--- config.mk ---
export PLATFORM = asap7
export DESIGN_NAME = aes_decipher_block
export DESIGN_NICKNAME = d
export VERILOG_FILES = /design/src/rtl/aes_decipher_block.sv
export SDC_FILE = /design/constraint.sdc
export NUM_CORES = 1
export LEC_CHECK = 0
export BUFFER_PORTS_ARGS = -buffer_cell BUFx2_ASAP7_75t_R
export CELL_PAD_IN_SITES_DETAIL_PLACEMENT = 1
export CELL_PAD_IN_SITES_GLOBAL_PLACEMENT = 2
export CORE_MARGIN = 1.2
export CORE_UTILIZATION = 35
export CORNER = WC
export CTS_CLUSTER_DIAMETER = 5
export DETAILED_ROUTE_END_ITERATION = 10
export PLACE_DENSITY_LB_ADDON = 0.1
export SKIP_LAST_GASP = 1
export SYNTH_ARGS = -nofsm -noshare
export SYNTH_HDL_FRONTEND = slang
export SYNTH_SLANG_ARGS = --single-unit
--- constraint.sdc ---
# times in ps, capacitances in fF
create_clock -name clk -period 655 [get_ports clk]
set_clock_uncertainty 5 [all_clocks]
set_input_delay 0 -clock clk [delete_from_list [all_inputs] [get_ports clk]]
set_output_delay 0 -clock clk [all_outputs]
set_load 2 [all_outputs]
--- src/rtl/aes_decipher_block.sv ---
// aes_decipher_block: iterative AES inverse-cipher datapath.
// One 32-bit word goes through the external inverse S-box per cycle, so each
// round takes 5 cycles: 4 SUB cycles, then 1 ROUND cycle.
// Optional AES-256 support is enabled with `define AES_DEC_AES256_EN.
// Without it, keylen is ignored and Nr is fixed at 10.
// Ports:
//   clk, reset_n   clock and synchronous active-low reset
//   next, keylen   start pulse (taken while ready=1) and key length
//   round          round-key index requested from the key memory
//   round_key      key for `round`, returned combinationally
//   inv_sboxw      word sent to the inverse S-box (zero outside SUB)
//   new_inv_sboxw  substituted word, returned combinationally
//   block          ciphertext, sampled when next is accepted
//   new_block      plaintext result register
//   ready          1 = idle / result valid
module aes_decipher_block (
  input  logic         clk,
  input  logic         reset_n,
  input  logic         next,
  input  logic         keylen,
  output logic [3:0]   round,
  input  logic [127:0] round_key,
  output logic [31:0]  inv_sboxw,
  input  logic [31:0]  new_inv_sboxw,
  input  logic [127:0] block,
  output logic [127:0] new_block,
  output logic         ready
);

  localparam int unsigned BlockW = 128;
  localparam int unsigned WordW  = 32;
  localparam int unsigned RoundW = 4;
  localparam int unsigned WidxW  = 2;

  typedef enum logic [1:0] {
    IDLE  = 2'd0,
    SUB   = 2'd1,
    ROUND = 2'd2
  } fsm_e;

  fsm_e               fsm_q, fsm_d;
  logic [BlockW-1:0]  state_q, state_d;
  logic [BlockW-1:0]  new_block_q, new_block_d;
  logic [RoundW-1:0]  cnt_q, cnt_d;
  logic [WidxW-1:0]   widx_q, widx_d;
  logic               ready_q, ready_d;
  logic [RoundW-1:0]  nr_c;

  // Number of rounds for the operation about to be started.
`ifdef AES_DEC_AES256_EN
  assign nr_c = keylen ? RoundW'(14) : RoundW'(10);
`else
  logic unused_keylen;
  assign unused_keylen = keylen;
  assign nr_c = RoundW'(10);
`endif

  // GF(2^8) multiply by 2, reduction polynomial 0x11b.
  function automatic logic [7:0] xtime(input logic [7:0] b);
    return {b[6:0], 1'b0} ^ (b[7] ? 8'h1b : 8'h00);
  endfunction

  // InvMixColumns on one column (byte 0 in bits 31:24).
  function automatic logic [31:0] inv_mix_col(input logic [31:0] col);
    logic [7:0] a [4];
    logic [7:0] m9 [4];
    logic [7:0] mb [4];
    logic [7:0] md [4];
    logic [7:0] me [4];
    logic [7:0] x2, x4, x8;
    logic [31:0] res;
    for (int i = 0; i < 4; i++) begin
      a[i]  = col[31-8*i -: 8];
      x2    = xtime(a[i]);
      x4    = xtime(x2);
      x8    = xtime(x4);
      m9[i] = x8 ^ a[i];
      mb[i] = x8 ^ x2 ^ a[i];
      md[i] = x8 ^ x4 ^ a[i];
      me[i] = x8 ^ x4 ^ x2;
    end
    res = '0;
    for (int i = 0; i < 4; i++) begin
      res[31-8*i -: 8] = me[i] ^ mb[(i+1)%4] ^ md[(i+2)%4] ^ m9[(i+3)%4];
    end
    return res;
  endfunction

  function automatic logic [127:0] inv_mix_columns(input logic [127:0] s);
    return {inv_mix_col(s[127:96]), inv_mix_col(s[95:64]),
            inv_mix_col(s[63:32]),  inv_mix_col(s[31:0])};
  endfunction

  // Row r rotates right by r: out[r][c] = in[r][c-r].
  function automatic logic [127:0] inv_shift_rows(input logic [127:0] s);
    logic [127:0] o;
    o = '0;
    for (int c = 0; c < 4; c++) begin
      for (int r = 0; r < 4; r++) begin
        o[127-8*(4*c+r) -: 8] = s[127-8*(4*((c+4-r)%4)+r) -: 8];
      end
    end
    return o;
  endfunction

  // State registers.
  always_ff @(posedge clk) begin
    if (!reset_n) begin
      fsm_q       <= IDLE;
      state_q     <= '0;
      new_block_q <= '0;
      cnt_q       <= '0;
      widx_q      <= '0;
      ready_q     <= 1'b1;
    end else begin
      fsm_q       <= fsm_d;
      state_q     <= state_d;
      new_block_q <= new_block_d;
      cnt_q       <= cnt_d;
      widx_q      <= widx_d;
      ready_q     <= ready_d;
    end
  end

  // Next-state logic plus the combinational key-index and S-box outputs.
  always_comb begin
    fsm_d       = fsm_q;
    state_d     = state_q;
    new_block_d = new_block_q;
    cnt_d       = cnt_q;
    widx_d      = widx_q;
    ready_d     = ready_q;
    round       = cnt_q;
    inv_sboxw   = '0;

    unique case (fsm_q)
      IDLE: begin
        round = nr_c;
        if (next) begin
          state_d = inv_shift_rows(block ^ round_key);
          cnt_d   = nr_c - RoundW'(1);
          widx_d  = '0;
          ready_d = 1'b0;
          fsm_d   = SUB;
        end
      end
      SUB: begin
        unique case (widx_q)
          2'd0: begin
            inv_sboxw         = state_q[127:96];
            state_d[127:96]   = new_inv_sboxw;
          end
          2'd1: begin
            inv_sboxw         = state_q[95:64];
            state_d[95:64]    = new_inv_sboxw;
          end
          2'd2: begin
            inv_sboxw         = state_q[63:32];
            state_d[63:32]    = new_inv_sboxw;
          end
          default: begin
            inv_sboxw         = state_q[WordW-1:0];
            state_d[WordW-1:0] = new_inv_sboxw;
          end
        endcase
        widx_d = widx_q + WidxW'(1);
        if (widx_q == WidxW'(3)) begin
          fsm_d = ROUND;
        end
      end
      ROUND: begin
        if (cnt_q != '0) begin
          state_d = inv_shift_rows(inv_mix_columns(state_q ^ round_key));
          cnt_d   = cnt_q - RoundW'(1);
          fsm_d   = SUB;
        end else begin
          new_block_d = state_q ^ round_key;
          ready_d     = 1'b1;
          fsm_d       = IDLE;
        end
      end
      default: begin
        fsm_d = IDLE;
      end
    endcase
  end

  assign new_block = new_block_q;
  assign ready     = ready_q;

endmodule

### Word-level counts from Yosys, hierarchy flattened

Index checks and enable logic that the tools add are counted.

* bits in registers: 265
* input port bits: 292
* output and inout port bits: 165
* logic and storage cells: 305

* add/subtract/negate cells: 2
* equal/unequal tests: 13
* multiplexer cells: 70
* bitwise gates (word level): 195
* reduce and logical (&&, ||, !) cells: 16

Operators with widths (number)
* 8-bit XOR: 144
* 128-bit case mux with 3 select lines: 1
* 8-bit by 5-bit XOR with 8-bit output: 48
* 128-bit 2-to-1 mux: 2
* 128-bit XOR: 2
* 5-bit 2-to-1 mux: 48
* 32-bit 2-to-1 mux: 5
* 32-bit case mux with 3 select lines: 1
* 4-bit AND reduction: 4
* 4-bit 2-to-1 mux: 3
* 2-bit != test, second input constant: 5
* 4-bit case mux with 2 select lines: 1
* 2-bit equality test, second input constant: 3
* 2-bit 2-to-1 mux: 3
* 2-bit by 1-bit != test with 1-bit output, second input constant: 3
* 2-bit case mux with 3 select lines: 1
* 2-bit AND reduction: 3
* 3-bit AND reduction: 2
* 2-bit by 1-bit equality test with 1-bit output, second input constant: 2
* 2-bit zero test: 2
* 2-bit case mux with 2 select lines: 1
* 2-bit nonzero test: 2
* 4-bit nonzero test: 1
* 4-bit by 1-bit subtractor with 4-bit output, second input constant: 1
* 6 further kinds: 8

### Logic depth before layout (Yosys ltp)

Gate-level depths: netlist of run 1.

* depth in word-level cells: 14
* depth in mapped cells: 11
* mapped depth without buffers: 9

### Worst setup path before layout of run 1

OpenSTA, ideal clock, no wires.

* path type: flip-flop to flip-flop
* start point: register state_q[54]
* end point: register state_q[20]
* library setup time: 27.3 ps
* data arrival time: 554.4 ps
* required time: 622.7 ps
* setup slack: 68.3 ps
* stages on the path, launching flop included: 11
* buffers on the path: 1
* clock period less this slack: 586.7 ps
* cell sequence: DFFHQNx1 -> XNOR2x2 -> XNOR2x1 -> XOR2x2 -> XNOR2x2 -> XOR2x2 -> XNOR2x1 -> XNOR2x1 -> AO21x1 -> OA211x2 -> BUFx3

* longest elaborated chain between the ends: 12

Ends and longest elaborated chain
* start: declaration: line 42 `logic [BlockW-1:0] state_q, state_d;`
* start signal: assignment: line 117 `state_q <= state_d;`
* 128-bit XOR (*): line 173 `state_d = inv_shift_rows(inv_mix_columns(state_q ^ round_key));`
* 8-bit by 5-bit XOR with 8-bit output (*): line 60 `return {b[6:0], 1'b0} ^ (b[7] ? 8'h1b : 8'h00);`
* 5-bit 2-to-1 mux (*): line 60
* 8-bit by 5-bit XOR with 8-bit output (*): line 60
* 8-bit by 5-bit XOR with 8-bit output: line 60
* 8-bit XOR (*) (2 in a row): line 80 `me[i] = x8 ^ x4 ^ x2;`
* 8-bit XOR (*) (3 in a row): line 84 `res[31-8*i -: 8] = me[i] ^ mb[(i+1)%4] ^ md[(i+2)%4] ^ m9[(i+3)%4];`
* 128-bit 2-to-1 mux (*): line 172 `if (cnt_q != '0) begin`
* 128-bit case mux with 3 select lines (*): line 136 `unique case (fsm_q)`

Every way passes the cells marked *; elsewhere a longest branch is shown, timed or not. The select of a mux whose other input is x is not followed.
A chain may end at the register's enable or synchronous reset.

### Worst setup path in the final report of run 1

* start point: register state_q[39]
* end point: register state_q[67]

* longest elaborated chain between the ends: 12

Ends and longest elaborated chain (line)
* 128-bit XOR (*): 173
* 5-bit 2-to-1 mux (*): 60
* 8-bit by 5-bit XOR with 8-bit output (*): 60
* 8-bit by 5-bit XOR with 8-bit output (2 in a row): 60
* 8-bit XOR: 80
* 8-bit XOR (*): 80
* 8-bit XOR (*) (3 in a row): 84
* 128-bit 2-to-1 mux (*): 172
* 128-bit case mux with 3 select lines (*): 136

Marked as above.

==> out/results.ini, run 1 <==
[status]
status = complete, no violations

[global_routing]
grt_use_total = 0.142
grt_pass1_vias = 28649
grt_max_degree = 107
overflow = 0
grt_pass1_wl_mm = 21.9

[power]
p_seq_frac = 0.108
pwr-share-comb = 0.692
power_density_mw_per_mm2 = 8620
total_power_mw = 4.15
leakagePower_nw = 5900
ir_drop_mv = 3.45
p_switching_mw = 1.49
switching_share = 0.360
pwr-share-clk = 0.201
p_int_mw = 2.65

[critical_path]
ff2ff_path_depth = 9
cp-start-kind = flop
crit_chain = XNOR2x2, XOR2x2, XNOR2x1, XNOR2x2, XNOR2x1, XOR2x2, XNOR2x2, AO32x1, BUFx2
crit_type = flop to flop
critPathSlowestCell = DFFHQNx1
arrival_ps = 770
cp_data_required_time_ps = 791
cp-end-kind = flop
cp_max_fo = 6
path_common_cell = XNOR2x2
cp_slowest_stage_delay_ps = 96

[logic_synthesis]
synth_xor_area_frac = 0.450
avgSynthCellArea_um2 = 0.132
synth_area_leaders = XNOR2x2, DFFHQNx1, XOR2x2
async_reset_ff_frac = 0
synth-simple-area-share = 0.0322
synth_top_area_frac = 0.268
seq_area_frac_synth = 0.189
synth_cell_types = 31
synth_flop_cell = DFFHQNx1
yosys-top-cells-count = XNOR2x2, BUFx2, AO21x1
yosysTopAreaCell = XNOR2x2
synth_compound_area_frac = 0.223
synth_most_common_cell = XNOR2x2
synth_nets = 3392
synth_comb_area_leader = XOR/XNOR gates
synthAdderAreaFrac = 0
ys_ff_latch = 265
synthCells = 3100
yosys_warnings = 1
netlist_area_um2 = 409

[cts]
cts_tree = built
clk_latency_ps = 159
cts_buffer_depth = 3
htreeDepth = 2
postCtsSetupRepairBufs = 0
path_clk_slew_ps = 16
cts_root_buffer = BUFx8
numCtsBuffers = 59
cts.sinks = 265

[placed_design]
hpwl_mm = 12.9
globalplace.congestion = 0.652
dp.cells = 3520
io_buffers = 455

[die]
die_h_um = 36.6
die_area_mm2 = 0.00134
start_util = 0.353
core_area_mm2 = 0.00116
die_x_um = 36.6
pin_count = 457
placementRows = 126

[sta]
fmax_mhz = 1580
tightestPinTransition_ps = 276
slew_headroom = 0.139
rsz0062_at_grt = no
finalHoldViolations = 0
fin_crit_sh = 0.968
finalMaxSlewViolations = 0
finalCriticalPeriod_ps = 634
final.setup.tns_ps = 0
setup_viol = 0
whs_ps = 8.42

[route]
dr.pass1.iters = 6
wl_m4_mm = 1.72
via_per_inst = 7.91
drc = 0
wirelength_mm = 16.4
drt_iter0_markers = 782
ant_nets = 0
drt-m2-wl_mm = 6.43
routedWlPerCell_um = 4.07
wl_m3_mm = 7.60
vias = 31933

[finish]
final_util = 0.414
diodes = 0
syn2layout_area_growth_pct = 17.5
drive_gt1_frac = 0.659
layout.cells.non_filler = 4038
nNetsFinal = 3967

[hold_path]
worstHoldPathCells = 5
min_path_type = primary input to flop

[job]
cap_viol_max_count = 0

==> logic make-up (layout without fill, tap and decap cells) <==
kind of cell | Yosys count | after routing
DFF | 265 | 265
and+or+nand+nor | 149 | 149
xor gates and xnor gates | 1133 | 1133
AOI/OAI and AO/OA | 862 | 862
buffers and inverters | 691 | 1313
==> final timing paths <==
kind | start | end | slack, ps
worst min-delay path | round_key[77] | new_block[77] | 8
worst max-delay path | state_q[39] | state_q[67] | 21
worst max register to register | state_q[39] | state_q[67] | 21
worst min register to register | ready | ready | 92
==> worst max-delay path, delay by kind of cell, from the launching register on <==
family,cells,cell delay [ps]
xor gates and xnor gates,7,434
DFF,1,96
AOI/OAI and AO/OA,1,48
buffers and inverters,1,29
==> routing by layer <==
| layer | GRT usage | part of all wire |
|---|---|---|
| M7 | 0 | 0 |
| M6 | 0 | 0 |
| M5 | 0.0377 | 0.041 |
| M4 | 0.0539 | 0.10 |
| M3 | 0.279 | 0.46 |
| M2 | 0.320 | 0.39 |
==> layout make-up <==
cell class,count,area (um^2)
Tap cell,316,9.21
Multi-Input combinational cell,2144,289
Timing Repair Buffer,945,69.9
Clock inverter,22,1.97
Fill cell,7118,680
Clock buffer,86,22.7
Sequential cell,265,77.4
Inverter,260,11.4
==> cells in the final DEF, fill, tap and decap left out, types with 4 or more instances in the layout <==
cell / Yosys / routed
NOR2x1: 17 / 17
DFFHQNx1: 265 / 262
AO222x2: 5 / 5
AO221x1: 80 / 80
AOI21x1: 6 / 6
AND3x1: 18 / 18
OAI21x1: 4 / 4
BUFx16f: 0 / 54
BUFx10: 0 / 11
OA211x2: 298 / 298
XOR2x1: 6 / 6
AO32x1: 6 / 6
XNOR2x2: 684 / 684
XNOR2x1: 163 / 163
BUFx3: 9 / 5
OA21x2: 78 / 78
INVx3: 0 / 14
BUFx2: 415 / 929
XOR2x2: 280 / 280
OR2x2: 6 / 6
INVx5: 0 / 5
BUFx5: 0 / 8
BUFx4f: 0 / 9
NAND2x1: 59 / 59
BUFx6f: 5 / 7
BUFx8: 2 / 5
INVx1: 260 / 259
AND2x2: 41 / 40
AO21x1: 379 / 379
==> per-stage QoR <==
stage               worst slack [ps]  instance area [um^2]
finish                          21.2                   481
global route                    1.70                   481
CTS                             3.37                   481
detailed placement              37.9                   426
global placement                41.8                   426
floorplan                       68.3                   409
==> power groups by stage <==
stage / registers (mW) / clock network (mW) / logic, mW
final: 0.447 / 0.832 / 2.87
after global routing: 0.448 / 0.860 / 2.95
after CTS: 0.446 / 0.838 / 2.86
after detailed placement: 0.456 / 0 / 2.81
after global placement: 0.455 / 0 / 2.81
after floorplan: 0.442 / 0 / 2.39
==> flip-flops by register name, summed over array words and instances (netlist names) <==
register and cells:
new_block 128, state_q 128, widx_q 2, fsm_q 2, ready 1, cnt_q 4
==> repair_timing <==
item | CTS | global route
cloned | 0 | 0
setup endpoints to repair | 19 | 5
gates resized for setup | 2 | 3
hold buffers | 409 | 1
hold endpoints to repair | 237 | 1
No activity file was read; power rests on OpenSTA's default activity.
==> inputs of run 2 (changes only) <==
--- a/config.mk
+++ b/config.mk
@@ -8,13 +8,15 @@
 export BUFFER_PORTS_ARGS = -buffer_cell BUFx2_ASAP7_75t_R
 export CELL_PAD_IN_SITES_DETAIL_PLACEMENT = 1
 export CELL_PAD_IN_SITES_GLOBAL_PLACEMENT = 2
-export CORE_MARGIN = 1.2
+export CORE_MARGIN = 1
 export CORE_UTILIZATION = 35
 export CORNER = WC
 export CTS_CLUSTER_DIAMETER = 5
 export DETAILED_ROUTE_END_ITERATION = 10
 export PLACE_DENSITY_LB_ADDON = 0.1
+export RECOVER_POWER = 100
 export SKIP_LAST_GASP = 1
+export SLEW_MARGIN = 20
 export SYNTH_ARGS = -nofsm -noshare
 export SYNTH_HDL_FRONTEND = slang
 export SYNTH_SLANG_ARGS = --single-unit
==> out/results.ini, run 2 (same netlist as run 1, synthesis figures left out) <==
[cts]
cts.sinks = 265  ; unchanged
postCtsSetupRepairBufs = 0  ; unchanged
cts_root_buffer = BUFx8
clk_latency_ps = 142  ; -16 ps
numCtsBuffers = 67  ; +14%
cts_buffer_depth = 3  ; unchanged
cts_tree = built
htreeDepth = 3  ; +1
path_clk_slew_ps = 14  ; -2 ps

[route]
vias = 31497  ; -1.4%
ant_nets = 0  ; unchanged
routedWlPerCell_um = 4.13  ; +1.6%
via_per_inst = 8.05  ; +1.8%
dr.pass1.iters = 5  ; -1
drc = 0  ; unchanged
drt_iter0_markers = 858  ; +9.7%
wirelength_mm = 16.2  ; -1.5%

[critical_path]
cp_max_fo = 18  ; +12
ff2ff_path_depth = 9  ; unchanged
cp_data_required_time_ps = 761  ; -30 ps
cp-start-kind = flop
cp-end-kind = flop
crit_type = flop to flop
arrival_ps = 750  ; -20 ps

[global_routing]
grt_use_total = 0.144  ; +0.00186
grt_max_degree = 93  ; -13%
overflow = 0  ; unchanged
grt_pass1_vias = 28299  ; -1.2%
grt_pass1_wl_mm = 21.5  ; -2.0%

[sta]
fin_crit_sh = 0.983  ; +0.0159
finalHoldViolations = 0  ; unchanged
finalCriticalPeriod_ps = 644  ; +10.4 ps
final.setup.tns_ps = 0  ; unchanged
tightestPinTransition_ps = 257  ; -18.6 ps
finalMaxSlewViolations = 0  ; unchanged
slew_headroom = 0.197  ; +0.0582
rsz0062_at_grt = no
setup_viol = 0  ; unchanged
fmax_mhz = 1550  ; -1.6%

[placed_design]
globalplace.congestion = 0.646  ; -0.87%
hpwl_mm = 12.8  ; -0.81%
io_buffers = 455  ; unchanged
dp.cells = 3525  ; +0.14%

[job]
cap_viol_max_count = 0  ; unchanged

[status]
status = complete, no violations

[die]
placementRows = 126  ; unchanged
start_util = 0.353  ; unchanged
die_h_um = 36.2  ; -1.1%
die_x_um = 36.2  ; -1.1%
core_area_mm2 = 0.00116  ; unchanged
die_area_mm2 = 0.00131  ; -2.2%
pin_count = 457  ; unchanged

[power]
ir_drop_mv = 3.49  ; +1.2%
total_power_mw = 4.28  ; +3.2%
power_density_mw_per_mm2 = 8980  ; +4.1%
leakagePower_nw = 5950  ; +0.83%

[finish]
final_cell_mix = BUFx2, XNOR2x2, AO21x1
nNetsFinal = 3839  ; -3.2%
layout.cells.non_filler = 3914  ; -3.1%
diodes = 0  ; unchanged
syn2layout_area_growth_pct = 16.6
layout.cells.most_common = BUFx2
drive_gt1_frac = 0.647  ; -0.0120

[hold_path]
min_path_type = primary input to flop
worstHoldPathCells = 5  ; unchanged

-- run 2: cell types whose count changed in the layout (fill, tap and decap cells not counted), moves of 6 or more --
| cell | change |
|---|---|
| BUFx16f | +8 |
| BUFx2 | -141 |
| BUFx24 | +8 |
| BUFx4f | +7 |
| INVx3 | -6 |
-- run 2: path summary, 6_finish.rpt --
kind                  start  slack (ps)           to
hold reg to reg       ready          93        ready
setup / recovery   fsm_q[1]          11  state_q[14]
hold / removal    block[27]          10  state_q[27]
setup reg to reg   fsm_q[1]          11  state_q[14]
-- run 2: layout make-up --
type	instances	area (um^2)
Timing Repair Buffer	809	60.7
Inverter	260	11.4
Sequential cell	265	77.4
Clock buffer	108	28.9
Multi-Input combinational cell	2144	289
Fill cell	6955	684
Tap cell	316	9.21
Clock inverter	12	1.08
-- run 2: worst max-delay path, stage by stage, from the launching register on --
cell      delay (ps)
DFFHQNx3         113
INVx1             51
AND2x2            52
NAND2x1           41
AND2x2            74
OAI22x1           39
BUFx2             91
AO221x1           66
AO21x1            32
OA211x2           40
-- run 2: per-stage QoR --
stage                     instance area [um^2]  hold slack (ps)   util  setup slack, ps
after floorplan                            409             36.0      -             68.3
after global placement                     427             81.1  0.368             39.2
after detailed placement                   427             81.6  0.368             37.6
after CTS                                  477           0.0840  0.411             28.3
after global routing                       477            0.166  0.411             6.32
final                                      477             9.73  0.411             10.9
-- run 2: metal layers --
layer | track usage | vias up | wire, um
M1 | - | 10704 | -
M2 | 0.331 | 18134 | 6380
M3 | 0.283 | 2248 | 7500
M4 | 0.0534 | 411 | 1740
M5 | 0.0324 | 0 | 565
M6 | 0 | 0 | 0
M7 | 0 | - | 0
-- run 2: what timing repair did --
action	4_1_cts	5_1_grt
hold buffers	266	0
setup endpoints to repair	30	0
gates resized for setup	2	0
hold endpoints to repair	173	0
-- run 2: report_power, final --
group	switching, mW	leakage [nW]	internal [mW]	total (mW)
Clock	0.258	636	0.726	0.985
Combinational	1.21	4600	1.64	2.85
Sequential	0.0325	711	0.415	0.448
==> inputs of run 3 (changes only) <==
--- a/config.mk
+++ b/config.mk
@@ -5,6 +5,7 @@
 export SDC_FILE = /design/constraint.sdc
 export NUM_CORES = 1
 export LEC_CHECK = 0
+export ABC_AREA = 1
 export BUFFER_PORTS_ARGS = -buffer_cell BUFx2_ASAP7_75t_R
 export CELL_PAD_IN_SITES_DETAIL_PLACEMENT = 1
 export CELL_PAD_IN_SITES_GLOBAL_PLACEMENT = 2
==> out/results.ini, run 3 <==
[status]
status = complete, no violations

[route]
via_per_inst = 7.38  ; -8.3%
dr.pass1.iters = 4  ; -1
ant_nets = 0  ; unchanged
drt_iter0_markers = 460  ; -46%
drc = 0  ; unchanged
wirelength_mm = 17.7  ; +9.7%
routedWlPerCell_um = 3.54  ; -14%
vias = 37058  ; +18%

[die]
placementRows = 129  ; +2.4%
die_x_um = 37.1  ; +2.5%
die_area_mm2 = 0.00138  ; +5.0%
die_h_um = 37.1  ; +2.5%
start_util = 0.353  ; +0.000421
core_area_mm2 = 0.00122  ; +5.1%
pin_count = 457  ; unchanged

[critical_path]
crit_chain = XOR2x2, XOR2x2, XOR2x2, XOR2x2, XOR2x2, XNOR2x2, XOR2x2, NAND2x1, AOI21x1, BUFx2
cp_data_required_time_ps = 770  ; +10 ps
critPathSlowestCell = DFFHQNx1
arrival_ps = 763  ; +14 ps
cp_slowest_stage_delay_ps = 120  ; +7 ps
cp_max_fo = 5  ; -13
cp-end-kind = flop
crit_type = flop to flop
path_common_cell = XOR2x2
cp-start-kind = flop

[sta]
fmax_mhz = 1540  ; -0.63%
whs_ps = 4.55  ; -5.19 ps
finalMaxSlewViolations = 0  ; unchanged
setup_viol = 0  ; unchanged
finalHoldViolations = 0  ; unchanged
rsz0062_at_grt = no
final.setup.tns_ps = 0  ; unchanged
slew_headroom = 0.0563  ; -0.141
finalCriticalPeriod_ps = 648  ; +4.07 ps
fin_crit_sh = 0.990  ; +0.00621
tightestPinTransition_ps = 302  ; +45.1 ps

[finish]
nNetsFinal = 4934  ; +29%
nFillCells = 8123  ; +17%
diodes = 0  ; unchanged
final_cell_mix = BUFx2, XOR2x2, INVx1
multiInputGateArea_um2 = 329  ; +14%
layout.cells.most_common = BUFx2
register_area_um2 = 77.3  ; about the same
fin_area_um2 = 576  ; +21%
drive_gt1_frac = 0.668  ; +0.0209
syn2layout_area_growth_pct = 33.7

[logic_synthesis]
synth_flop_cell = DFFHQNx1
yosys_warnings = 1  ; unchanged
async_reset_ff_frac = 0  ; unchanged
seq_area_frac_synth = 0.179  ; -0.00943
avgSynthCellArea_um2 = 0.136  ; +2.8%
synth_top_area_frac = 0.347  ; +0.0789
yosys-top-cells-count = XOR2x2, INVx1, DFFHQNx1
synth_cell_types = 30  ; -3.2%
ys_ff_latch = 265  ; unchanged
synth_nets = 3465  ; +2.2%
synth_most_common_cell = XOR2x2
synthCells = 3173  ; +2.4%
netlist_area_um2 = 431  ; +5.3%
yosysTopAreaCell = XOR2x2
synth_area_leaders = XOR2x2, DFFHQNx1, XNOR2x2

[placed_design]
globalplace.congestion = 0.617  ; -4.5%
hpwl_mm = 13.8  ; +8.2%
postPlaceCellArea_um2 = 471  ; +10%
io_buffers = 455  ; unchanged

[global_routing]
grt_max_degree = 65  ; -30%
overflow = 0  ; unchanged
grt_pass1_wl_mm = 23.9  ; +11%
grt_use_total = 0.149  ; +0.00513
grt_pass1_vias = 33458  ; +18%

[cts]
path_clk_slew_ps = 14  ; about the same
cts_root_buffer = BUFx8
htreeDepth = 3  ; unchanged
cts_buffer_depth = 3  ; unchanged
cts.sinks = 265  ; unchanged
clk_latency_ps = 150  ; +8 ps
cts_tree = built
numCtsBuffers = 69  ; +3.0%

[power]
leakagePower_nw = 7030  ; +18%
ir_drop_mv = 2.92  ; -16%
total_power_mw = 4.74  ; +11%
power_density_mw_per_mm2 = 8230  ; -8.3%

[hold_path]
min_path_type = primary input to flop

[job]
cap_viol_max_count = 0  ; unchanged

-- run 3: critical path: cells and delay by family (launching register included) --
family	cells	cell delay, ps
buf+inv	1	31
compound gates	1	25
simple gates	1	18
xor+xnor	7	416
flops	1	120
-- run 3: where the power goes --
| group | switching, mW | leakage (nW) | total (mW) | internal [mW] |
|---|---|---|---|---|
| Sequential | 0.0396 | 707 | 0.457 | 0.417 |
| Clock | 0.280 | 649 | 1.01 | 0.725 |
| Combinational | 1.40 | 5680 | 3.28 | 1.88 |
| Total | 1.72 | 7030 | 4.74 | 3.02 |
-- run 3: cell families after synthesis --
| family | Yosys count | share of synthesized area |
|---|---|---|
| compound gates | 945 | 0.248 |
| xor+xnor | 1212 | 0.452 |
| buf+inv | 467 | 0.0578 |
| flops | 265 | 0.179 |
| simple gates | 284 | 0.0627 |
-- run 3: final cells by class --
class | instances | share of cell area
Multi-Input combinational cell | 2441 | 0.571
Timing Repair Buffer | 1547 | 0.199
Sequential cell | 265 | 0.134
Clock buffer | 106 | 0.0492
Inverter | 318 | 0.0244
Tap cell | 323 | 0.0164
Clock inverter | 20 | 0.00572
-- run 3: through the flow --
| step | std cells | setup WS [ps] | utilization |
|---|---|---|---|
| 2_1_floorplan | 3173 | 94.3 | - |
| 3_3_place_gp | 3897 | 54.6 | 0.386 |
| 3_5_place_dp | 3897 | 47.1 | 0.386 |
| 4_1_cts | 4828 | 6.26 | 0.460 |
| 5_1_grt | 5020 | 0.281 | 0.472 |
| 6_report | 5020 | 6.78 | 0.472 |
-- run 3: metal layers --
metal / GRT usage / share of wire / vias up / wire, um
M5: 0.0366 / 0.039 / 4 / 688
M1: - / - / 13180 / -
M7: 0 / 0 / - / 0
M2: 0.331 / 0.39 / 21218 / 6830
M6: 0 / 0 / 2 / 0
M4: 0.0459 / 0.086 / 462 / 1530
M3: 0.308 / 0.49 / 2192 / 8700
-- run 3: worst paths after layout --
path / start / to / slack (ps) / depth (start not counted)
setup / recovery: state_q[101] / state_q[41] / 7 / 10
hold / removal: round_key[80] / new_block[80] / 5 / 5
setup reg to reg: state_q[101] / state_q[41] / 7 / 10
hold reg to reg: new_block[75] / new_block[75] / 74 / 1
-- run 3: timing repair --
item / in CTS / in global routing
hold buffers: 806 / 171
hold endpoints to repair: 249 / 101
setup endpoints to repair: 1 / 39
resized for setup: 0 / 7
setup buffers: 0 / 20
pin swaps: 0 / 4
